This run uses the IHP SG13G2 PDK with a modified .lib file. The gates' delay, capacitance and power values were changed, so the results differ from those of the original IHP SG13G2. The other PDK files (.lef, .gds, wire RC) are unchanged.

<file path="config.mk">
export PLATFORM = ihp-sg13g2
export DESIGN_NAME = rv_writeback
export DESIGN_NICKNAME = d
export VERILOG_FILES = /design/src/rtl/rv_writeback_pkg.sv /design/src/rtl/rv_writeback_load_align.sv /design/src/rtl/rv_writeback.sv
export SDC_FILE = /design/constraint.sdc
export NUM_CORES = 1
export LEC_CHECK = 0
export BUFFER_PORTS_ARGS = -buffer_cell sg13g2_buf_2
export CORE_ASPECT_RATIO = 2
export CORE_MARGIN = 20
export CORE_UTILIZATION = 35
export DETAILED_ROUTE_END_ITERATION = 8
export LIB_FILES = /design/modified/sg13g2_stdcell_typ_1p20V_25C.lib
export SYNTH_ARGS = -nofsm -noshare
export SYNTH_HDL_FRONTEND = slang
export SYNTH_HIERARCHICAL = 1
export SYNTH_SLANG_ARGS = --single-unit
export TNS_END_PERCENT = 50
</file>
<file path="constraint.sdc">
create_clock -name clk_i -period 6.7 [get_ports clk_i]
set_clock_uncertainty 0.2 [all_clocks]
set_input_delay 0.67 -clock clk_i [delete_from_list [all_inputs] [get_ports clk_i]]
set_output_delay 0.67 -clock clk_i [all_outputs]
set_load 0.02 [all_outputs]
</file>
<file path="src/rtl/rv_writeback_pkg.sv">
`default_nettype none
// ============================================================================
// Module   : rv_writeback_pkg
// Purpose  : Shared definitions for the uRV writeback stage: load/store
//            funct3 encodings and writeback state encodings.
// Revision : 1.0 - initial release
// ============================================================================
package rv_writeback_pkg;

  // Load size/sign encodings as carried in funct3
  localparam logic [2:0] LDST_B  = 3'b000;
  localparam logic [2:0] LDST_H  = 3'b001;
  localparam logic [2:0] LDST_L  = 3'b010;
  localparam logic [2:0] LDST_BU = 3'b100;
  localparam logic [2:0] LDST_HU = 3'b101;

  // Writeback stage states
  typedef enum logic [0:0] {
    WB_IDLE = 1'b0,
    WB_WAIT = 1'b1
  } wb_state_e;

endpackage
`default_nettype wire

</file>
<file path="src/rtl/rv_writeback_load_align.sv">
`default_nettype none
// ============================================================================
// Module   : rv_load_align
// Purpose  : Combinational load data alignment. Selects the addressed
//            byte/half/word from a memory data word and sign- or
//            zero-extends it according to funct3.
// Ports    : fun_i     - funct3 of the load
//            addr_i    - low two bits of the load address
//            data_i    - 32-bit word returned by data memory
//            result_o  - extended 32-bit value for the register file
// Revision : 1.0 - initial release
// ============================================================================
module rv_load_align
  import rv_writeback_pkg::*;
(
  input  logic [2:0]  fun_i,
  input  logic [1:0]  addr_i,
  input  logic [31:0] data_i,
  output logic [31:0] result_o
);

  logic [7:0]  byte_sel;
  logic [15:0] half_sel;

  always_comb begin
    byte_sel = 8'h00;
    case (addr_i)
      2'd0:    byte_sel = data_i[7:0];
      2'd1:    byte_sel = data_i[15:8];
      2'd2:    byte_sel = data_i[23:16];
      default: byte_sel = data_i[31:24];
    endcase
  end

  // Half selection only looks at addr[1]; addr[0] is ignored for halves
  assign half_sel = addr_i[1] ? data_i[31:16] : data_i[15:0];

  always_comb begin
    result_o = 32'h0000_0000;
    case (fun_i)
      LDST_B:  result_o = {{24{byte_sel[7]}}, byte_sel};
      LDST_BU: result_o = {24'h00_0000, byte_sel};
      LDST_H:  result_o = {{16{half_sel[15]}}, half_sel};
      LDST_HU: result_o = {16'h0000, half_sel};
      LDST_L:  result_o = data_i;
      default: result_o = 32'h0000_0000;
    endcase
  end

endmodule
`default_nettype wire

</file>
<file path="src/rtl/rv_writeback.sv">
`default_nettype none
// ============================================================================
// Module   : rv_writeback
// Purpose  : Writeback stage of the uRV pipeline. Forwards ALU results to
//            the register file, collects variable-latency load data,
//            aligns/extends it, requests a stall while a load is pending and
//            aborts loads that exceed LOAD_TIMEOUT cycles in WAIT.
// Ports    : clk_i, rst_i          - clock, synchronous active-high reset
//            x_*                   - registered execute-stage results
//            dm_data_l_i           - load data word from data memory
//            dm_load_done_i        - load data valid this cycle
//            w_stall_req_o         - combinational stall request upstream
//            rf_rd_o/_value_o/_write_o - registered register-file write port
//            w_load_error_o        - one-cycle pulse on load timeout
// Revision : 1.0 - initial release
// ============================================================================
module rv_writeback
  import rv_writeback_pkg::*;
#(
  parameter int LOAD_TIMEOUT = 16
) (
  input  logic        clk_i,
  input  logic        rst_i,
  input  logic [2:0]  x_fun_i,
  input  logic        x_load_i,
  input  logic [4:0]  x_rd_i,
  input  logic [31:0] x_rd_value_i,
  input  logic        x_rd_write_i,
  input  logic [31:0] x_dm_addr_i,
  input  logic [31:0] dm_data_l_i,
  input  logic        dm_load_done_i,
  output logic        w_stall_req_o,
  output logic [4:0]  rf_rd_o,
  output logic [31:0] rf_rd_value_o,
  output logic        rf_rd_write_o,
  output logic        w_load_error_o
);

  // Counter value seen on the last permitted WAIT cycle
  localparam logic [7:0] TIMEOUT_LAST = 8'(LOAD_TIMEOUT - 1);

  wb_state_e   state_q, state_d;
  logic [7:0]  count_q, count_d;
  logic [4:0]  lat_rd_q, lat_rd_d;
  logic [2:0]  lat_fun_q, lat_fun_d;
  logic [1:0]  lat_addr_q, lat_addr_d;
  logic [4:0]  rf_rd_q, rf_rd_d;
  logic [31:0] rf_rd_value_q, rf_rd_value_d;
  logic        rf_rd_write_q, rf_rd_write_d;
  logic        load_error_q, load_error_d;
  logic        stall;

  logic [2:0]  align_fun;
  logic [1:0]  align_addr;
  logic [31:0] align_result;

  // Only the byte offset of the load address matters here
  logic unused_addr_bits;
  assign unused_addr_bits = ^x_dm_addr_i[31:2];

  // A zero-latency load completes in IDLE and must use the live execute
  // fields; in WAIT the fields latched at accept time are used instead.
  assign align_fun  = (state_q == WB_IDLE) ? x_fun_i          : lat_fun_q;
  assign align_addr = (state_q == WB_IDLE) ? x_dm_addr_i[1:0] : lat_addr_q;

  rv_load_align u_load_align (
    .fun_i    (align_fun),
    .addr_i   (align_addr),
    .data_i   (dm_data_l_i),
    .result_o (align_result)
  );

  always_comb begin
    state_d       = state_q;
    count_d       = count_q;
    lat_rd_d      = lat_rd_q;
    lat_fun_d     = lat_fun_q;
    lat_addr_d    = lat_addr_q;
    rf_rd_d       = rf_rd_q;
    rf_rd_value_d = rf_rd_value_q;
    rf_rd_write_d = 1'b0;
    load_error_d  = 1'b0;
    stall         = 1'b0;

    case (state_q)
      WB_IDLE: begin
        if (x_load_i) begin
          lat_rd_d   = x_rd_i;
          lat_fun_d  = x_fun_i;
          lat_addr_d = x_dm_addr_i[1:0];
          if (dm_load_done_i) begin
            rf_rd_d       = x_rd_i;
            rf_rd_value_d = align_result;
            rf_rd_write_d = (x_rd_i != 5'd0);
          end else begin
            state_d = WB_WAIT;
            count_d = 8'd0;
            stall   = 1'b1;
          end
        end else if (x_rd_write_i) begin
          rf_rd_d       = x_rd_i;
          rf_rd_value_d = x_rd_value_i;
          rf_rd_write_d = (x_rd_i != 5'd0);
        end
      end

      WB_WAIT: begin
        // Done takes precedence over a timeout in the same cycle
        if (dm_load_done_i) begin
          rf_rd_d       = lat_rd_q;
          rf_rd_value_d = align_result;
          rf_rd_write_d = (lat_rd_q != 5'd0);
          state_d       = WB_IDLE;
        end else begin
          stall = 1'b1;
          if (count_q == TIMEOUT_LAST) begin
            state_d      = WB_IDLE;
            count_d      = 8'd0;
            load_error_d = 1'b1;
          end else begin
            count_d = count_q + 8'd1;
          end
        end
      end

      default: begin
        state_d = WB_IDLE;
      end
    endcase
  end

  always_ff @(posedge clk_i) begin
    if (rst_i) begin
      state_q       <= WB_IDLE;
      count_q       <= 8'd0;
      lat_rd_q      <= 5'd0;
      lat_fun_q     <= 3'd0;
      lat_addr_q    <= 2'd0;
      rf_rd_q       <= 5'd0;
      rf_rd_value_q <= 32'h0000_0000;
      rf_rd_write_q <= 1'b0;
      load_error_q  <= 1'b0;
    end else begin
      state_q       <= state_d;
      count_q       <= count_d;
      lat_rd_q      <= lat_rd_d;
      lat_fun_q     <= lat_fun_d;
      lat_addr_q    <= lat_addr_d;
      rf_rd_q       <= rf_rd_d;
      rf_rd_value_q <= rf_rd_value_d;
      rf_rd_write_q <= rf_rd_write_d;
      load_error_q  <= load_error_d;
    end
  end

  assign w_stall_req_o  = stall;
  assign rf_rd_o        = rf_rd_q;
  assign rf_rd_value_o  = rf_rd_value_q;
  assign rf_rd_write_o  = rf_rd_write_q;
  assign w_load_error_o = load_error_q;

endmodule
`default_nettype wire

</file>
<file path="ihp-sg13g2_excerpts/config.mk">
# Excerpt of ihp-sg13g2/config.mk
# The design's config.mk overrides what is set with ?=.
export DONT_USE_CELLS += \
sg13g2_lgcp_1 \
sg13g2_sighold \
sg13g2_slgcp_1 \
sg13g2_dfrbp_2
export IO_PLACER_V ?= Metal2
export IO_PLACER_H ?= Metal3
export CORE_MARGIN ?= 17.5
export PLACE_DENSITY ?= 0.65
export MIN_ROUTING_LAYER    ?= Metal2
export MAX_ROUTING_LAYER    ?= Metal5
</file>
<file path="ihp-sg13g2_excerpts/tech.lef">
# Excerpt of ihp-sg13g2/lef/sg13g2_tech.lef
LAYER Metal2
  TYPE ROUTING ;
  DIRECTION VERTICAL ;
  PITCH 0.48 ;
  WIDTH 0.20 ;
END Metal2
LAYER Metal3
  TYPE ROUTING ;
  DIRECTION HORIZONTAL ;
  PITCH 0.42 ;
  WIDTH 0.20 ;
END Metal3
LAYER Metal4
  TYPE ROUTING ;
  DIRECTION VERTICAL ;
  PITCH 0.48 ;
  WIDTH 0.20 ;
END Metal4
LAYER Metal5
  TYPE ROUTING ;
  DIRECTION HORIZONTAL ;
  PITCH 0.42 ;
  WIDTH 0.20 ;
END Metal5
# Excerpt of ihp-sg13g2/lef/sg13g2_stdcell.lef
SITE CoreSite
  CLASS CORE ;
  SIZE 0.48 BY 3.78 ;
END CoreSite
</file>
<file path="ihp-sg13g2_excerpts/setRC.tcl">
# Excerpt of ihp-sg13g2/setRC.tcl
# kohm/um and pF/um, for estimates until the routed wires are extracted.
set_layer_rc -layer Metal2 -resistance 2.53519E-03 -capacitance 1.69121E-04
set_layer_rc -layer Metal3 -resistance 1.54329E-03 -capacitance 1.82832E-04
set_layer_rc -layer Metal4 -resistance 6.31424E-04 -capacitance 1.66454E-04
set_layer_rc -layer Metal5 -resistance 6.84051E-04 -capacitance 8.57431E-05
set_wire_rc -signal -resistance 2.07259E-03 -capacitance 1.73072E-04
set_wire_rc -clock -resistance 2.48603E-03 -capacitance 1.44812E-04
</file>
<file path="ihp-sg13g2_excerpts/modified/cells.lib">
/* modified .lib (not the original values) */
/* Excerpt of the modified library that the flow read. It holds, for a selection of cell families,
   the type with the most total area after synthesis of run 1. Some cells of the worst setup path
   after synthesis of run 1 are included. Some of that path's arcs have their delay table, with only
   the index points near the path's slews and loads. Where several tables fit an arc's edges, the
   slowest sets its delay; tables that set no delay on this path are left out. The other tables are
   samples, cut to their first index points. Other cells, attributes and tables are omitted. */
/* /design/modified/sg13g2_stdcell_typ_1p20V_25C.lib (modified) */
library (sg13g2_stdcell_typ_1p20V_25C) {
  delay_model : table_lookup;
  capacitive_load_unit (1,pf);
  leakage_power_unit : "1pW";
  time_unit : "1ns";
  voltage_unit : "1V";
  nom_voltage : 1.2;
  power_lut_template (POWER_7x7ds1) {
    variable_1 : input_transition_time;
    variable_2 : total_output_net_capacitance;
  }
  lu_table_template (TIMING_DELAY_7x7ds1) {
    variable_1 : input_net_transition;
    variable_2 : total_output_net_capacitance;
  }
  power_lut_template (passive_POWER_7x1ds1) {
    variable_1 : input_transition_time;
  }
  cell (sg13g2_a21oi_1) {
    area : 9.072;
    cell_leakage_power : 112.187;
    pin (Y) {
      direction : "output";
      function : "!((A1*A2)+B1)";
      max_capacitance : 0.3;
      timing () {
        related_pin : "B1";
        timing_sense : negative_unate;
        timing_type : combinational;
        when : "(A1 * !A2)";
        cell_fall (TIMING_DELAY_7x7ds1) {
          index_1 ("0.0186, 0.0966");
          index_2 ("0.001, 0.0234");
          values ( \
            "0.0367308, 0.122683", \
            "0.07268, 0.198863" \
          );
        }
      }
      internal_power () {
        related_pin : "B1";
        rise_power (POWER_7x7ds1) {
          index_1 ("0.0186, 0.0966, 0.174");
          index_2 ("0.001, 0.0234");
          values ( \
            "0.00246935, 0.00296204", \
            "0.0024039, 0.00268801", \
            "0.00257347, 0.00260372" \
          );
        }
      }
    }
    pin (A1) {
      direction : "input";
      capacitance : 0.00301392;
      rise_capacitance : 0.00298592;
      fall_capacitance : 0.00304192;
    }
    pin (A2) {
      direction : "input";
      capacitance : 0.00304949;
      rise_capacitance : 0.00309582;
      fall_capacitance : 0.00300316;
    }
    pin (B1) {
      direction : "input";
      capacitance : 0.00287829;
      rise_capacitance : 0.0029488;
      fall_capacitance : 0.00280779;
    }
  }
  cell (sg13g2_and3_1) {
    area : 12.7008;
    cell_leakage_power : 148.129;
    pin (X) {
      direction : "output";
      function : "(A*B*C)";
      max_capacitance : 0.3;
      timing () {
        related_pin : "B";
        timing_sense : positive_unate;
        timing_type : combinational;
        cell_rise (TIMING_DELAY_7x7ds1) {
          index_1 ("0.0186, 0.0966, 0.174");
          index_2 ("0.001, 0.0234");
          values ( \
            "0.140729, 0.247892", \
            "0.184289, 0.292476", \
            "0.21663, 0.327181" \
          );
        }
      }
    }
    pin (A) {
      direction : "input";
      capacitance : 0.00223143;
      rise_capacitance : 0.00222517;
      fall_capacitance : 0.00223769;
    }
    pin (B) {
      direction : "input";
      capacitance : 0.00221268;
      rise_capacitance : 0.00224975;
      fall_capacitance : 0.00217562;
    }
    pin (C) {
      direction : "input";
      capacitance : 0.00221978;
      rise_capacitance : 0.00226742;
      fall_capacitance : 0.00217215;
    }
  }
  cell (sg13g2_buf_2) {
    area : 9.072;
    pin (X) {
      direction : "output";
      function : "A";
      max_capacitance : 0.6;
      timing () {
        related_pin : "A";
        timing_sense : positive_unate;
        timing_type : combinational;
        cell_rise (TIMING_DELAY_7x7ds1) {
          index_1 ("0.0186, 0.0966, 0.174");
          index_2 ("0.001, 0.0468, 0.078");
          values ( \
            "0.081299, 0.182993, 0.246452", \
            "0.135587, 0.238848, 0.302238", \
            "0.170713, 0.276122, 0.339609" \
          );
        }
      }
    }
    pin (A) {
      direction : "input";
      capacitance : 0.00209541;
      rise_capacitance : 0.0021304;
      fall_capacitance : 0.00206042;
    }
  }
  cell (sg13g2_buf_4) {
    area : 14.5152;
    cell_leakage_power : 168.677;
    pin (X) {
      direction : "output";
      function : "A";
      max_capacitance : 1.2;
    }
    pin (A) {
      direction : "input";
      capacitance : 0.00296172;
      rise_capacitance : 0.00308736;
      fall_capacitance : 0.00283609;
    }
  }
  cell (sg13g2_dfrbpq_1) {
    area : 48.9888;
    cell_leakage_power : 285.889;
    pin (Q) {
      direction : "output";
      function : "IQ";
      max_capacitance : 0.3;
      timing () {
        related_pin : "CLK";
        timing_sense : non_unate;
        timing_type : rising_edge;
        cell_rise (TIMING_DELAY_7x7ds1) {
          index_1 ("0.0186, 0.0966");
          index_2 ("0.001, 0.0234, 0.039");
          values ( \
            "0.254789, 0.361136, 0.431741", \
            "0.316029, 0.423314, 0.494108" \
          );
        }
      }
    }
    pin (CLK) {
      direction : "input";
      capacitance : 0.00202187;
      rise_capacitance : 0.00216763;
      fall_capacitance : 0.00185181;
      internal_power () {
        rise_power (passive_POWER_7x1ds1) {
          index_1 ("0.0186, 0.0966, 0.174");
          values ( \
            "0.0171225, 0.0165238, 0.0165647" \
          );
        }
      }
    }
    pin (D) {
      direction : "input";
      capacitance : 0.00103632;
      rise_capacitance : 0.00102896;
      fall_capacitance : 0.0010437;
    }
    pin (RESET_B) {
      direction : "input";
      capacitance : 0.00371326;
      rise_capacitance : 0.00372051;
      fall_capacitance : 0.00370722;
    }
    ff (IQ,IQN) {
      clear : "RESET_B'";
      clocked_on : "CLK";
      next_state : "D";
    }
  }
  cell (sg13g2_inv_1) {
    area : 5.4432;
    cell_leakage_power : 32.7617;
    pin (Y) {
      direction : "output";
      function : "!(A)";
      max_capacitance : 0.3;
      timing () {
        related_pin : "A";
        timing_sense : negative_unate;
        timing_type : combinational;
        cell_rise (TIMING_DELAY_7x7ds1) {
          index_1 ("0.0186, 0.0966");
          index_2 ("0.001, 0.0234, 0.039");
          values ( \
            "0.0222099, 0.0916887, 0.138388", \
            "0.0430201, 0.137569, 0.186129" \
          );
        }
      }
    }
    pin (A) {
      direction : "input";
      capacitance : 0.00189252;
      rise_capacitance : 0.00192667;
      fall_capacitance : 0.00185837;
    }
  }
  cell (sg13g2_mux2_1) {
    area : 18.144;
    cell_leakage_power : 174.901;
    pin (X) {
      direction : "output";
      function : "(!S*A0)+(S*A1)";
      max_capacitance : 0.3;
      timing () {
        related_pin : "S";
        timing_sense : negative_unate;
        timing_type : combinational;
        when : "(A0 * !A1)";
        cell_fall (TIMING_DELAY_7x7ds1) {
          index_1 ("0.0186, 0.0966, 0.174");
          index_2 ("0.001, 0.0234");
          values ( \
            "0.176031, 0.259949", \
            "0.21843, 0.302256", \
            "0.245448, 0.329124" \
          );
        }
      }
    }
    pin (A0) {
      direction : "input";
      capacitance : 0.00233566;
      rise_capacitance : 0.00237133;
      fall_capacitance : 0.00229999;
    }
    pin (A1) {
      direction : "input";
      capacitance : 0.00242307;
      rise_capacitance : 0.0024586;
      fall_capacitance : 0.00238755;
    }
    pin (S) {
      direction : "input";
      capacitance : 0.00424226;
      rise_capacitance : 0.00428114;
      fall_capacitance : 0.00420339;
    }
  }
  cell (sg13g2_nand3_1) {
    area : 9.072;
    cell_leakage_power : 45.3361;
    pin (Y) {
      direction : "output";
      function : "!(A*B*C)";
      max_capacitance : 0.3;
      timing () {
        related_pin : "C";
        timing_sense : negative_unate;
        timing_type : combinational;
        cell_fall (TIMING_DELAY_7x7ds1) {
          index_1 ("0.0186, 0.0966, 0.174");
          index_2 ("0.001, 0.0234, 0.039");
          values ( \
            "0.077154, 0.259893, 0.385348", \
            "0.111905, 0.30208, 0.428208", \
            "0.13485, 0.337747, 0.465537" \
          );
        }
      }
    }
    pin (A) {
      direction : "input";
      capacitance : 0.00290857;
      rise_capacitance : 0.0029449;
      fall_capacitance : 0.00287224;
    }
    pin (B) {
      direction : "input";
      capacitance : 0.00303958;
      rise_capacitance : 0.00314606;
      fall_capacitance : 0.00293311;
    }
    pin (C) {
      direction : "input";
      capacitance : 0.00300896;
      rise_capacitance : 0.00313125;
      fall_capacitance : 0.00288667;
    }
  }
  cell (sg13g2_nor2b_1) {
    area : 9.072;
    cell_leakage_power : 78.1548;
    pin (Y) {
      direction : "output";
      function : "!(A+!B_N)";
      max_capacitance : 0.3;
      timing () {
        related_pin : "A";
        timing_sense : negative_unate;
        timing_type : combinational;
        cell_rise (TIMING_DELAY_7x7ds1) {
          index_1 ("0.0186, 0.0966");
          index_2 ("0.001, 0.0234, 0.039");
          values ( \
            "0.0469783, 0.223557, 0.34348", \
            "0.077478, 0.270469, 0.390545" \
          );
        }
      }
    }
    pin (A) {
      direction : "input";
      capacitance : 0.00195873;
      rise_capacitance : 0.00200824;
      fall_capacitance : 0.00190922;
    }
    pin (B_N) {
      direction : "input";
      capacitance : 0.00151817;
      rise_capacitance : 0.00153841;
      fall_capacitance : 0.00149795;
    }
  }
  cell (sg13g2_o21ai_1) {
    area : 9.072;
    cell_leakage_power : 107.644;
    pin (Y) {
      direction : "output";
      function : "!((A1+A2)*B1)";
      max_capacitance : 0.3;
      timing () {
        related_pin : "A1";
        timing_sense : negative_unate;
        timing_type : combinational;
        cell_rise (TIMING_DELAY_7x7ds1) {
          index_1 ("0.0186, 0.0966");
          index_2 ("0.001, 0.0234, 0.039");
          values ( \
            "0.0802098, 0.268352, 0.397181", \
            "0.114418, 0.307238, 0.436406" \
          );
        }
      }
      internal_power () {
        related_pin : "B1";
        rise_power (POWER_7x7ds1) {
          index_1 ("0.0186, 0.0966, 0.174");
          index_2 ("0.001, 0.0234");
          values ( \
            "0.00276182, 0.00359934", \
            "0.00251171, 0.00321443", \
            "0.00275352, 0.00297853" \
          );
        }
      }
    }
    pin (A1) {
      direction : "input";
      capacitance : 0.0028321;
      rise_capacitance : 0.00290991;
      fall_capacitance : 0.00275429;
    }
    pin (A2) {
      direction : "input";
      capacitance : 0.0028061;
      rise_capacitance : 0.00296313;
      fall_capacitance : 0.00264907;
    }
    pin (B1) {
      direction : "input";
      capacitance : 0.00269609;
      rise_capacitance : 0.00277168;
      fall_capacitance : 0.0026205;
    }
  }
  cell (sg13g2_or2_1) {
    area : 9.072;
    cell_leakage_power : 70.0859;
    pin (X) {
      direction : "output";
      function : "(A+B)";
      max_capacitance : 0.3;
      timing () {
        related_pin : "A";
        timing_sense : positive_unate;
        timing_type : combinational;
        cell_rise (TIMING_DELAY_7x7ds1) {
          index_1 ("0.0186, 0.0966, 0.174");
          index_2 ("0.001, 0.0234");
          values ( \
            "0.0755314, 0.163937", \
            "0.125331, 0.214438", \
            "0.157446, 0.247718" \
          );
        }
      }
    }
    pin (A) {
      direction : "input";
      capacitance : 0.00212313;
      rise_capacitance : 0.002115;
      fall_capacitance : 0.00213124;
    }
    pin (B) {
      direction : "input";
      capacitance : 0.00197552;
      rise_capacitance : 0.00202011;
      fall_capacitance : 0.00193093;
    }
  }
  cell (sg13g2_tiehi) {
    area : 7.2576;
    cell_leakage_power : 42.3883;
    pin (L_HI) {
      direction : "output";
      function : "1";
    }
  }
  cell (sg13g2_xor2_1) {
    area : 14.5152;
    cell_leakage_power : 105.346;
    pin (X) {
      direction : "output";
      function : "(A^B)";
      max_capacitance : 0.3;
      timing () {
        related_pin : "A";
        timing_sense : non_unate;
        timing_type : combinational;
        cell_rise (TIMING_DELAY_7x7ds1) {
          index_1 ("0.0186, 0.0966, 0.174");
          index_2 ("0.001, 0.0234");
          values ( \
            "0.0622498, 0.202107", \
            "0.09258, 0.237193", \
            "0.111141, 0.266728" \
          );
        }
      }
    }
    pin (A) {
      direction : "input";
      capacitance : 0.00563036;
      rise_capacitance : 0.00569738;
      fall_capacitance : 0.00556334;
    }
    pin (B) {
      direction : "input";
      capacitance : 0.0050329;
      rise_capacitance : 0.00511243;
      fall_capacitance : 0.00495336;
    }
  }
}
</file>
Results with the modified .lib:
# The excerpt's cells in the synthesized netlist of run 1

Instances and area:

| cell             | number | area of all instances (um2) |
|---|---|---|
| dfrbpq_1         | 58     | 2,841.4 |
| a21oi_1          | 57     | 517.1 |
| o21ai_1          | 56     | 508.0 |
| and3_1           | 32     | 406.4 |
| mux2_1           | 22     | 399.2 |
| nand3_1          | 38     | 344.7 |
| nor2b_1          | 24     | 217.7 |
| buf_4            | 9      | 130.6 |
| buf_2            | 9      | 81.6 |
| inv_1            | 12     | 65.3 |
| xor2_1           | 3      | 43.5 |
| or2_1            | 2      | 18.1 |
| tiehi            | 1      | 7.3 |
| other types (19) | 124    | 1,160.8 |
| total            | 447    | 6,741.9 |

# Cell delays on the worst setup path before layout of run 1

No wires, ideal clock.

Path kind: register to register
Clock arrival at the launching flip-flop: 0.0000 ns

Arc by arc:

| cell     | pins   | edges      | slew at the input (ns) | output load (pF) | cell delay (ns) |
|---|---|---|---|---|---|
| dfrbpq_1 | CLK->Q | rise->rise | 0.0000                 | 0.0104           | 0.2847 |
| buf_2    | A->X   | rise->rise | 0.0868                 | 0.0320           | 0.1986 |
| buf_2    | A->X   | rise->rise | 0.1111                 | 0.0366           | 0.2228 |
| mux2_1   | S->X   | rise->fall | 0.1244                 | 0.0143           | 0.2779 |
| mux2_1   | S->X   | fall->rise | 0.0854                 | 0.0055           | 0.2006 |
| nand2b_1 | A_N->Y | rise->rise | 0.0511                 | 0.0031           | 0.0975 |
| nand3_1  | C->Y   | rise->fall | 0.0476                 | 0.0028           | 0.1053 |
| buf_4    | A->X   | fall->fall | 0.1010                 | 0.0260           | 0.1724 |
| buf_8    | A->X   | fall->fall | 0.0537                 | 0.0274           | 0.1293 |
| o21ai_1  | A1->Y  | fall->rise | 0.0391                 | 0.0022           | 0.0998 |
| and3_1   | B->X   | rise->rise | 0.0740                 | 0.0030           | 0.1810 |
| a21oi_1  | B1->Y  | rise->fall | 0.0499                 | 0.0026           | 0.0587 |
| o21ai_1  | A2->Y  | fall->rise | 0.0948                 | 0.0010           | 0.1049 |

Data arrival time: 2.1334 ns
Data required time: 6.2843 ns
Setup slack: 4.1509 ns

Results with the modified .lib:
==> implementation parameters, run 1 <==
Parameter                              Value

Run status
  Run status    complete, but fails checks
  Violated checks    max-fanout violations

Timing
  RSZ-0062 raised after global routing    no
  Fin. Hold Viols    0
  Post-route minimum period    about 3 ns
  Maximum achievable frequency    326.6 MHz
  Number of pins exceeding their max-slew limit in the final report    0
  Final Cycle Share    45.70%
  Number of max-fanout violations in the final report    1
  Setup total negative slack    0 ns
  Worst-Margin Slew    0.4736 ns
  Setup violators final    0
  Slew headroom    81.11%

Floorplanning
  Width of the chip    roughly 140 um
  Number of cell rows    51
  Total die area    32640 sq um
  Floorplan die height    236.3 um
  Initial core utilization    35.72%
  Tapcell Cnt    0
  Number of top-level design ports    149
  Placeable core region    18880 sq um

Power
  PnR Total Power    1606 uW
  Leakage power figure    ~0.47 uW
  Peak supply drop    1.892 mV
  PD cells    180.1 nW/um^2

Critical path
  Ordered list of cells on the worst path    mux2_1 -> buf_1 -> nor2b_1 -> nand2b_1 -> nand3_1 -> buf_1 -> o21ai_1 -> and3_1 -> a21oi_1 -> o21ai_1
  Arrival time at the worst endpoint    3.03 ns
  Slowest cell on the critical path    dfrbpq_1
  Biggest fanout along the worst timing path    8
  Slowest Stage Delay on Critical Path    approximately 0.47 ns
  Endpoint class of the critical path    register
  Startpoint type of the worst setup path    register
  Required arrival time at the worst endpoint    6.67 ns
  Type of the worst setup path    reg2reg
  Slack of the worst reg-to-reg path    3.64 ns

Place
  Port Buffers    118
  Routability-driven placement congestion ratio    between 0.5 and 0.6
  Placed cells    629
  Half-perimeter wire length after detailed placement    15590 um

Synthesis
  Total standard cell area after synthesis    6742 sq um
  Dominant combinational cell family by area after synthesis    simple AND/OR/NAND/NOR gates
  Xor/xnor share of the synthesized area    1.076%
  Total number of yosys warnings    4
  Distinct cell type count after synthesis    32
  Portion of the post-synthesis area used by sequential elements    42.14%
  Mux share of post-synthesis cell area    6.217%
  Most used DFF post-synth    dfrbpq_1
  Post-Syn Instances    447
  Fraction of the mapped netlist area in compound gates    17.25%
  Syn_area_per_cell    15.08 sq um
  Fraction of the mapped netlist area in simple logic gates    25.51%
  Synthesized flop and latch total    58

Cells and area
  Fraction of final layout cells sized beyond drive strength 1    22.55%
  Number of diodes added for antenna fixing    0
  Area growth from synthesis to final layout    32.27%
  Layout fillers    around 1200
  Post-layout instance count excluding filler cells    652
  Nets    757

Detailed routing
  Number of vias per cell    5.942
  Iteration-0 DRC count of the detailed router    197
  Total via count in the routed design    approximately 3900
  1st-pass router iterations    4
  Wire per inst    around 28 um
  DRC    0
  Routed wire length    between 15000 and 20000 um
  Routed Antenna Nets    0

Job
  Max_cap viols    0

Clock tree
  TritonCTS clock tree    built
  Total number of clock tree sinks    58
  CTS Hold Bufs    0
  Cell at the root of the clock tree    buf_8
  Post CTS Setup Buffer Count    0
  Clk Latency, worst-skew pair    about 0.4 ns
  # resized after CTS    0
  Clock-pin slew on the worst setup and hold paths    0.04 ns
  Number of buffers between clock root and the deepest sink    2
  Maximum level of the CTS H-tree    4
  Number of clock buffers inserted by TritonCTS    17

Global routing
  Vias in the first global route    between 3000 and 4000
  First-pass GRT wire length    roughly 27000 um
  GRT Resource Usage Total    between 7 and 8%
  Grt total ovfl    0
  Largest net degree at the start of global routing    17
  Antenna violations before repair    0

Min path
  Worst hold-check path type    reg2reg
-- flip-flops by register name, summed over array words and instances, names as in the netlist --
name / cells
lat_rd_q: 5
rf_rd_write_o: 1
count_q: 8
lat_addr_q: 2
lat_fun_q: 3
state_q: 1
rf_rd_value_o: 32
rf_rd_o: 5
w_load_error_o: 1
-- synth_stat cells, types with 10 or more instances --
cell type  count  area, sq um
dfrbpq_1      58         2841
a21oi_1       57        517.1
o21ai_1       56        508.0
nand3_1       38        344.7
and3_1        32        406.4
nand2_1       31        225.0
nor2b_1       24        217.7
mux2_1        22        399.2
nor2_1        22        159.7
buf_1         17        123.4
inv_1         12        65.32
nor3_1        11        99.79
a22oi_1       10        108.5
-- worst max-delay path, delay by kind of cell, from the launching register on --
kind                   cells  cell delay, ns
AO/OA/AOI/OAI              3            0.42
buffers and inverters      2            0.54
flip-flops                 1            0.47
multiplexers               1            0.38
AND/OR/NAND/NOR            4            0.83
-- per-layer routing --
layer	routed length [um]	vias to the layer above	global-route usage, %
Metal1	-	1971	-
Metal2	9381	1747	21.12
Metal3	7541	156	10.76
Metal4	1286	0	0.8691
Metal5	0	-	0
-- kinds of logic (layout without fill, tap and decap cells) --
group,Yosys count,count (layout)
compound gates,125,125
mux,23,23
other cells,1,58
simple gates,183,183
flops,58,58
xor+xnor,5,5
buf+inv,52,200
-- cells in the final DEF (no fill, tap or decap) --
master / instances
nand3_1: 38
a22oi_1: 10
nor2b_1: 24
and3_1: 32
buf_8: 1
and4_1: 1
buf_16: 16
nand4_1: 4
and2_1: 2
nand2_2: 2
dfrbpq_1: 58
nor2_2: 2
nand2_1: 31
mux2_1: 22
or2_1: 2
a21oi_1: 57
o21ai_1: 56
buf_1: 47
xnor2_1: 2
nor4_1: 4
a221oi_1: 2
xor2_1: 3
nor2b_2: 1
nor3_1: 11
nor2_1: 22
nand2b_1: 5
inv_1: 12
or4_1: 1
mux2_2: 1
tiehi: 58
or3_1: 1
buf_2: 124
-- cell type report --
class | instances | area [sq um] | share of cell area [%]
flip-flops and latches | 58 | 2841 | 31.86
multi-input cells | 336 | 3375 | 37.84
clock buffers | 23 | 803.8 | 9.013
tie cells | 58 | 420.9 | 4.720
inverters | 12 | 65.32 | 0.7325
repair buffers | 165 | 1412 | 15.83
-- power by group --
group / switching, uW / internal [uW] / total, uW
Clock: 109 / 579 / 689
Sequential: 6.12 / 759 / 766
Combinational: 74.0 / 78.0 / 152
-- stage by stage --
stage	instance area (sq um)	hold WS [ns]	setup slack, ns	utilization [%]
floorplan	7156	0.2348	4.151	-
global placement	8114	0.2327	3.533	42.98
detailed placement	8114	0.2395	3.491	42.98
CTS	8918	0.2578	3.670	47.24
global route	8918	0.2778	3.406	47.24
finish	8918	0.2552	3.638	47.24
-- worst paths after layout --
check / startpoint / end / cells past startpoint
setup / recovery: state_q$_SDFF_PP0_ / rf_rd_value_o[30]$_SDFFE_PP0P_ / 10
setup reg to reg: state_q$_SDFF_PP0_ / rf_rd_value_o[30]$_SDFFE_PP0P_ / 10
hold reg to reg: rf_rd_value_o[3]$_SDFFE_PP0P_ / rf_rd_value_o[3]$_SDFFE_PP0P_ / 2
hold / removal: rf_rd_value_o[3]$_SDFFE_PP0P_ / rf_rd_value_o[3]$_SDFFE_PP0P_ / 2
Note: power is estimated with default switching activity, not from simulation.
==> run 2: changes to the inputs <==
==> constraint.sdc (replaced) <==
create_clock -name clk_i -period 2.85 [get_ports clk_i]
set_clock_uncertainty 0.2 [all_clocks]
set_input_delay 0.285 -clock clk_i [delete_from_list [all_inputs] [get_ports clk_i]]
set_output_delay 0.285 -clock clk_i [all_outputs]
set_load 0.02 [all_outputs]
Results with the modified .lib:
==> implementation parameters, run 2 (same netlist as run 1, synthesis figures left out) <==
Parameter                              Value

Clock tree
  TritonCTS clock tree    built
  Clk Latency, worst-skew pair    0.41 ns
  Cell at the root of the clock tree    buf_8
  Number of clock buffers inserted by TritonCTS    17
  Number of buffers between clock root and the deepest sink    2
  Maximum level of the CTS H-tree    4
  Clock-pin slew on the worst setup and hold paths    about 0.04 ns
  Total number of clock tree sinks    a little under 60

Detailed routing
  Wl on Metal2    9848 um
  DRC    0
  Iteration-0 DRC count of the detailed router    259
  1st-pass router iterations    4
  Number of vias per cell    5.749
  Wire per inst    27.03 um
  Wire length on Metal4    1373 um
  WL Metal3    7482 um
  Routed Antenna Nets    0
  Routed wire length    between 15000 and 20000 um
  Total via count in the routed design    3990

Power
  PD cells    roughly 400 nW/um^2
  Leakage power figure    0.4492 uW
  Peak supply drop    3.753 mV

Critical path
  Required arrival time at the worst endpoint    2.83 ns
  Startpoint type of the worst setup path    primary input
  Bufs and invs on worst path    3
  Kind of cell adding the most delay to the critical path    buffers and inverters
  Type of the worst setup path    in2reg
  Endpoint class of the critical path    register
  Slowest Stage Delay on Critical Path    0.52 ns
  Slowest cell on the critical path    dlygate4sd3_1
  Arrival time at the worst endpoint    2.69 ns
  Ordered list of cells on the worst path    dlygate4sd3_1 -> buf_2 -> mux2_1 -> mux2_1 -> nand2b_1 -> nand3_1 -> buf_1 -> o21ai_1 -> and3_1 -> a21oi_1 -> o21ai_1
  Biggest fanout along the worst timing path    7

Timing
  Slew headroom    82.11%
  Number of max-fanout violations in the final report    1
  Fin. Hold Viols    0
  Final Cycle Share    95.16%
  Setup total negative slack    0 ns
  Setup violators final    0
  Post-route minimum period    2.712 ns
  Worst-Margin Slew    about 0.45 ns
  Number of pins exceeding their max-slew limit in the final report    0
  Worst slack on hold paths    0.01876 ns
  Maximum achievable frequency    368.7 MHz
  RSZ-0062 raised after global routing    no

Place
  Placed cells    636
  Half-perimeter wire length after detailed placement    15680 um
  Routability-driven placement congestion ratio    0.5714
  Port Buffers    118

Floorplanning
  Number of top-level design ports    149
  Number of cell rows    51
  Placeable core region    18880 sq um
  Initial core utilization    between 30% and 40%
  Tapcell Cnt    0
  Total die area    32640 sq um
  Width of the chip    138.1 um
  Floorplan die height    approximately 240 um

Run status
  Run status    complete, but fails checks
  Violated checks    max-fanout violations

Global routing
  First-pass GRT wire length    27980 um
  GRT Resource Usage Total    8.027%
  Largest net degree at the start of global routing    17
  Grt total ovfl    0
  Vias in the first global route    4026
  Antenna violations before repair    0

Job
  Max_cap viols    0

Cells and area
  Post-layout instance count excluding filler cells    694
  Commonest cells after routing, fill and taps aside    124 x buf_2, 58 x dfrbpq_1, 58 x tiehi
  Area growth from synthesis to final layout    41.50%
  Fraction of final layout cells sized beyond drive strength 1    21.18%
  Nets    around 800
  Most common library cell in the layout ignoring fill and taps    buf_2
  Max reg flops    32
  Number of diodes added for antenna fixing    0

Min path
  Worst hold-check path type    in2reg
run 2: cell type report:
type | instances | area, sq um
Clock buffer | 23 | 803.8
Fill cell | 1141 | 9337
Inverter | 12 | 65.32
Multi-Input combinational cell | 336 | 3375
Sequential cell | 58 | 2841
Tie cell | 58 | 420.9
Timing Repair Buffer | 207 | 2034
run 2: worst min-delay path, delay by kind of cell:
kind                   cells  cell delay (ns)
AO/OA/AOI/OAI              2             0.20
buffers and inverters      1             0.09
run 2: per-layer routing:
metal	GRT usage (%)	vias up	part of all wire, %
Metal5	0	-	0.29
Metal4	0.8111	6	7.3
Metal2	21.91	1793	52
Metal3	11.00	132	40
Metal1	-	2059	-
run 2: final timing paths:
| kind | from | endpoint | slack, ns | cells past startpoint |
|---|---|---|---|---|
| max | x_dm_addr_i[0] | rf_rd_value_o[31]$_SDFFE_PP0P_ | 0.14 | 11 |
| min | x_rd_value_i[17] | rf_rd_value_o[17]$_SDFFE_PP0P_ | 0.02 | 3 |
| max reg2reg | state_q$_SDFF_PP0_ | rf_rd_value_o[31]$_SDFFE_PP0P_ | 0.17 | 9 |
| min reg2reg | rf_rd_value_o[1]$_SDFFE_PP0P_ | rf_rd_value_o[1]$_SDFFE_PP0P_ | 0.25 | 2 |
run 2: repair_timing:
action	4_1_cts	5_1_grt
setup buffers	0	0
hold buffers	33	2
hold endpoints to repair	33	2
resized for setup	0	0
run 2: through the flow:
step                      area (sq um)  power (uW)  setup slack, ns  utilization [%]
final                             9540        3832           0.1380            50.54
after global routing              9540        3928        0.0006397            50.54
after CTS                         9507        3851           0.1955            50.37
after detailed placement          8165        2179           0.2195            43.25
after global placement            8165        2172           0.2783            43.25
after floorplan                   7156        2051           0.3009                -
run 2: power by group:
part           internal (uW)  switching [uW]
Clock                   1360             266
Sequential              1780            13.6
Combinational            225             179
Total                   3370             459
==> run 3: changes to the inputs <==
--- a/config.mk
+++ b/config.mk
@@ -11,8 +11,8 @@
 export CORE_UTILIZATION = 35
 export DETAILED_ROUTE_END_ITERATION = 8
 export LIB_FILES = /design/modified/sg13g2_stdcell_typ_1p20V_25C.lib
+export PLACE_DENSITY = 0.56
 export SYNTH_ARGS = -nofsm -noshare
 export SYNTH_HDL_FRONTEND = slang
-export SYNTH_HIERARCHICAL = 1
 export SYNTH_SLANG_ARGS = --single-unit
 export TNS_END_PERCENT = 50
Results with the modified .lib:
==> implementation parameters, run 3 <==
Parameter                              Value

Run status
  Run status    complete, but fails checks
  Violated checks    max-fanout violations

Timing
  RSZ-0062 raised after global routing    no
  Number of max-fanout violations in the final report    1
  Maximum achievable frequency    approximately 370 MHz
  Setup violators final    0
  Slew headroom    74.07%
  Fin. Hold Viols    0
  Setup total negative slack    0 ns
  Post-route minimum period    2.672 ns
  Final Cycle Share    ~94%
  Number of pins exceeding their max-slew limit in the final report    0
  Worst-Margin Slew    0.6501 ns

Cells and area
  Nets    between 700 and 800
  Area growth from synthesis to final layout    47.53%
  Number of diodes added for antenna fixing    0
  Commonest cells after routing, fill and taps aside    128 x buf_2, 58 x dfrbpq_1, 58 x tiehi
  Fraction of final layout cells sized beyond drive strength 1    23.40%
  Max reg flops    32
  Post-layout instance count excluding filler cells    between 600 and 700
  Cell area after layout    9270 sq um
  Most common library cell in the layout ignoring fill and taps    buf_2

Synthesis
  Fraction of the mapped netlist area in simple logic gates    between 15 and 20%
  Total standard cell area after synthesis    around 6300 sq um
  Post-Syn Instances    394
  Most common library cells after synthesis    58 x dfrbpq_1, 42 x a221oi_1, 40 x nand2_1, 38 x o21ai_1, 34 x inv_1
  Dominant combinational cell family by area after synthesis    compound AO/OA/AOI/OAI gates
  Top area cells in the synthesized netlist    dfrbpq_1 45%, a221oi_1 9.7%, o21ai_1 5.5%
  Synthesized flop and latch total    58
  Most used DFF post-synth    dfrbpq_1
  Mux share of post-synthesis cell area    7.451%
  Xor/xnor share of the synthesized area    0.9241%
  Syn_area_per_cell    15.95 sq um
  Distinct cell type count after synthesis    30
  Cell type contributing the most total cell area after synthesis    dfrbpq_1
  Most frequent cell after synthesis    dfrbpq_1
  Share of the synthesized area in the top cell type    45.23%
  Fraction of the mapped netlist area in compound gates    20.38%
  Portion of the post-synthesis area used by sequential elements    45.23%
  Total number of yosys warnings    1

Critical path
  Endpoint class of the critical path    output port
  Worst Reg2Reg Path Length in Cells    6
  Arrival time at the worst endpoint    around 2.2 ns
  Required arrival time at the worst endpoint    approximately 2.4 ns
  Type of the worst setup path    reg2out
  Startpoint type of the worst setup path    register
  Biggest fanout along the worst timing path    8

Power
  Leakage power figure    approximately 0.40 uW
  PD cells    approximately 420 nW/um^2
  Peak supply drop    9.255 mV

Place
  Port Buffers    between 100 and 150
  Routability-driven placement congestion ratio    0.5416
  Cell area after placement    7791 sq um
  Half-perimeter wire length after detailed placement    14980 um
  Placed cells    578

Clock tree
  Post CTS Setup Buffer Count    0
  Number of buffers between clock root and the deepest sink    2
  Number of clock buffers inserted by TritonCTS    17
  Total number of clock tree sinks    58
  Clock-pin slew on the worst setup and hold paths    0.04 ns
  TritonCTS clock tree    built
  Clk Latency, worst-skew pair    0.41 ns
  Maximum level of the CTS H-tree    4
  Cell at the root of the clock tree    buf_8

Global routing
  GRT Resource Usage Total    under 10%
  Antenna violations before repair    0
  Grt total ovfl    0
  Largest net degree at the start of global routing    17
  First-pass GRT wire length    26740 um
  Vias in the first global route    3837

Detailed routing
  DRC    0
  WL Metal3    7776 um
  Wire length on Metal4    687 um
  Total via count in the routed design    3763
  Routed Antenna Nets    0
  1st-pass router iterations    4
  Iteration-0 DRC count of the detailed router    208
  Number of vias per cell    5.871
  Wl on Metal2    9886 um
  Routed wire length    18350 um
  Wire per inst    28.63 um

Floorplanning
  Floorplan die height    229.5 um
  Number of top-level design ports    between 100 and 150
  Tapcell Cnt    0
  Total die area    30920 sq um
  Width of the chip    134.7 um
  Placeable core region    17510 sq um
  Initial core utilization    35.87%
  Number of cell rows    49

Job
  Max_cap viols    0

Min path
  Worst hold-check path type    in2reg
  Worst hold path depth    3
==> run 3: path summary, 6_finish.rpt <==
path / from / slack [ns] / endpoint
worst max-delay path: state_q$_SDFF_PP0_ / 0.18 / w_stall_req_o
worst min-delay path: x_fun_i[1] / 0.01 / lat_fun_q[1]$_SDFFE_PP0P_
worst max register to register: state_q$_SDFF_PP0_ / 0.26 / rf_rd_value_o[24]$_SDFFE_PP0P_
worst min register to register: rf_rd_o[1]$_SDFFE_PP0P_ / 0.28 / rf_rd_o[1]$_SDFFE_PP0P_
==> run 3: report_power, final <==
| group | switching, uW | internal [uW] |
|---|---|---|
| clock | 268 | 1360 |
| combinational | 175 | 226 |
| sequential | 17.8 | 1810 |
| total | 461 | 3400 |
==> run 3: cell families (layout without fill, tap and decap cells) <==
group / count (synthesis) / count (layout)
compound gates: 112 / 112
xor+xnor: 4 / 4
buf+inv: 66 / 256
flops: 58 / 58
mux: 17 / 17
other cells: 1 / 58
simple gates: 136 / 136
==> run 3: per-layer routing <==
layer	part of all wire (%)	track usage, %
Metal2	54	22.20
Metal3	42	11.84
Metal4	3.7	0.1983
Metal5	0	0
==> run 3: through the flow <==
| stage | total power (uW) | hold slack, ns | setup WS (ns) | utilization (%) |
|---|---|---|---|---|
| after floorplan | 2035 | 0.2578 | 0.8549 | - |
| after global routing | 3955 | 0.007474 | 0.03523 | 52.93 |
| final | 3859 | 0.01011 | 0.1785 | 52.93 |
| after global placement | 2192 | 0.2604 | 0.2408 | 44.48 |
| after CTS | 3872 | 0.0009763 | 0.1039 | 52.71 |
| after detailed placement | 2196 | 0.2633 | 0.1847 | 44.48 |
==> run 3: cell type report <==
cell class | instances | area, sq um
Fill cell | 1024 | 8245
Multi-Input combinational cell | 269 | 2990
Tie cell | 58 | 420.9
Clock buffer | 23 | 803.8
Sequential cell | 58 | 2841
Timing Repair Buffer | 199 | 2029
Inverter | 34 | 185.1
==> run 3: timing repair <==
item                                    4_1_cts  5_1_grt
endpoints found under the hold margin        32        1
gates resized for setup                       0        5
hold buffers                                 39        1
endpoints found under the setup margin        0        7
==> run 3: critical path: stages (launching register included) <==
cell,delay [ns]
dfrbpq_1,0.40
buf_1,0.21
buf_1,0.24
nor2_2,0.10
buf_2,0.21
or2_1,0.26
inv_1,0.16
buf_2,0.20
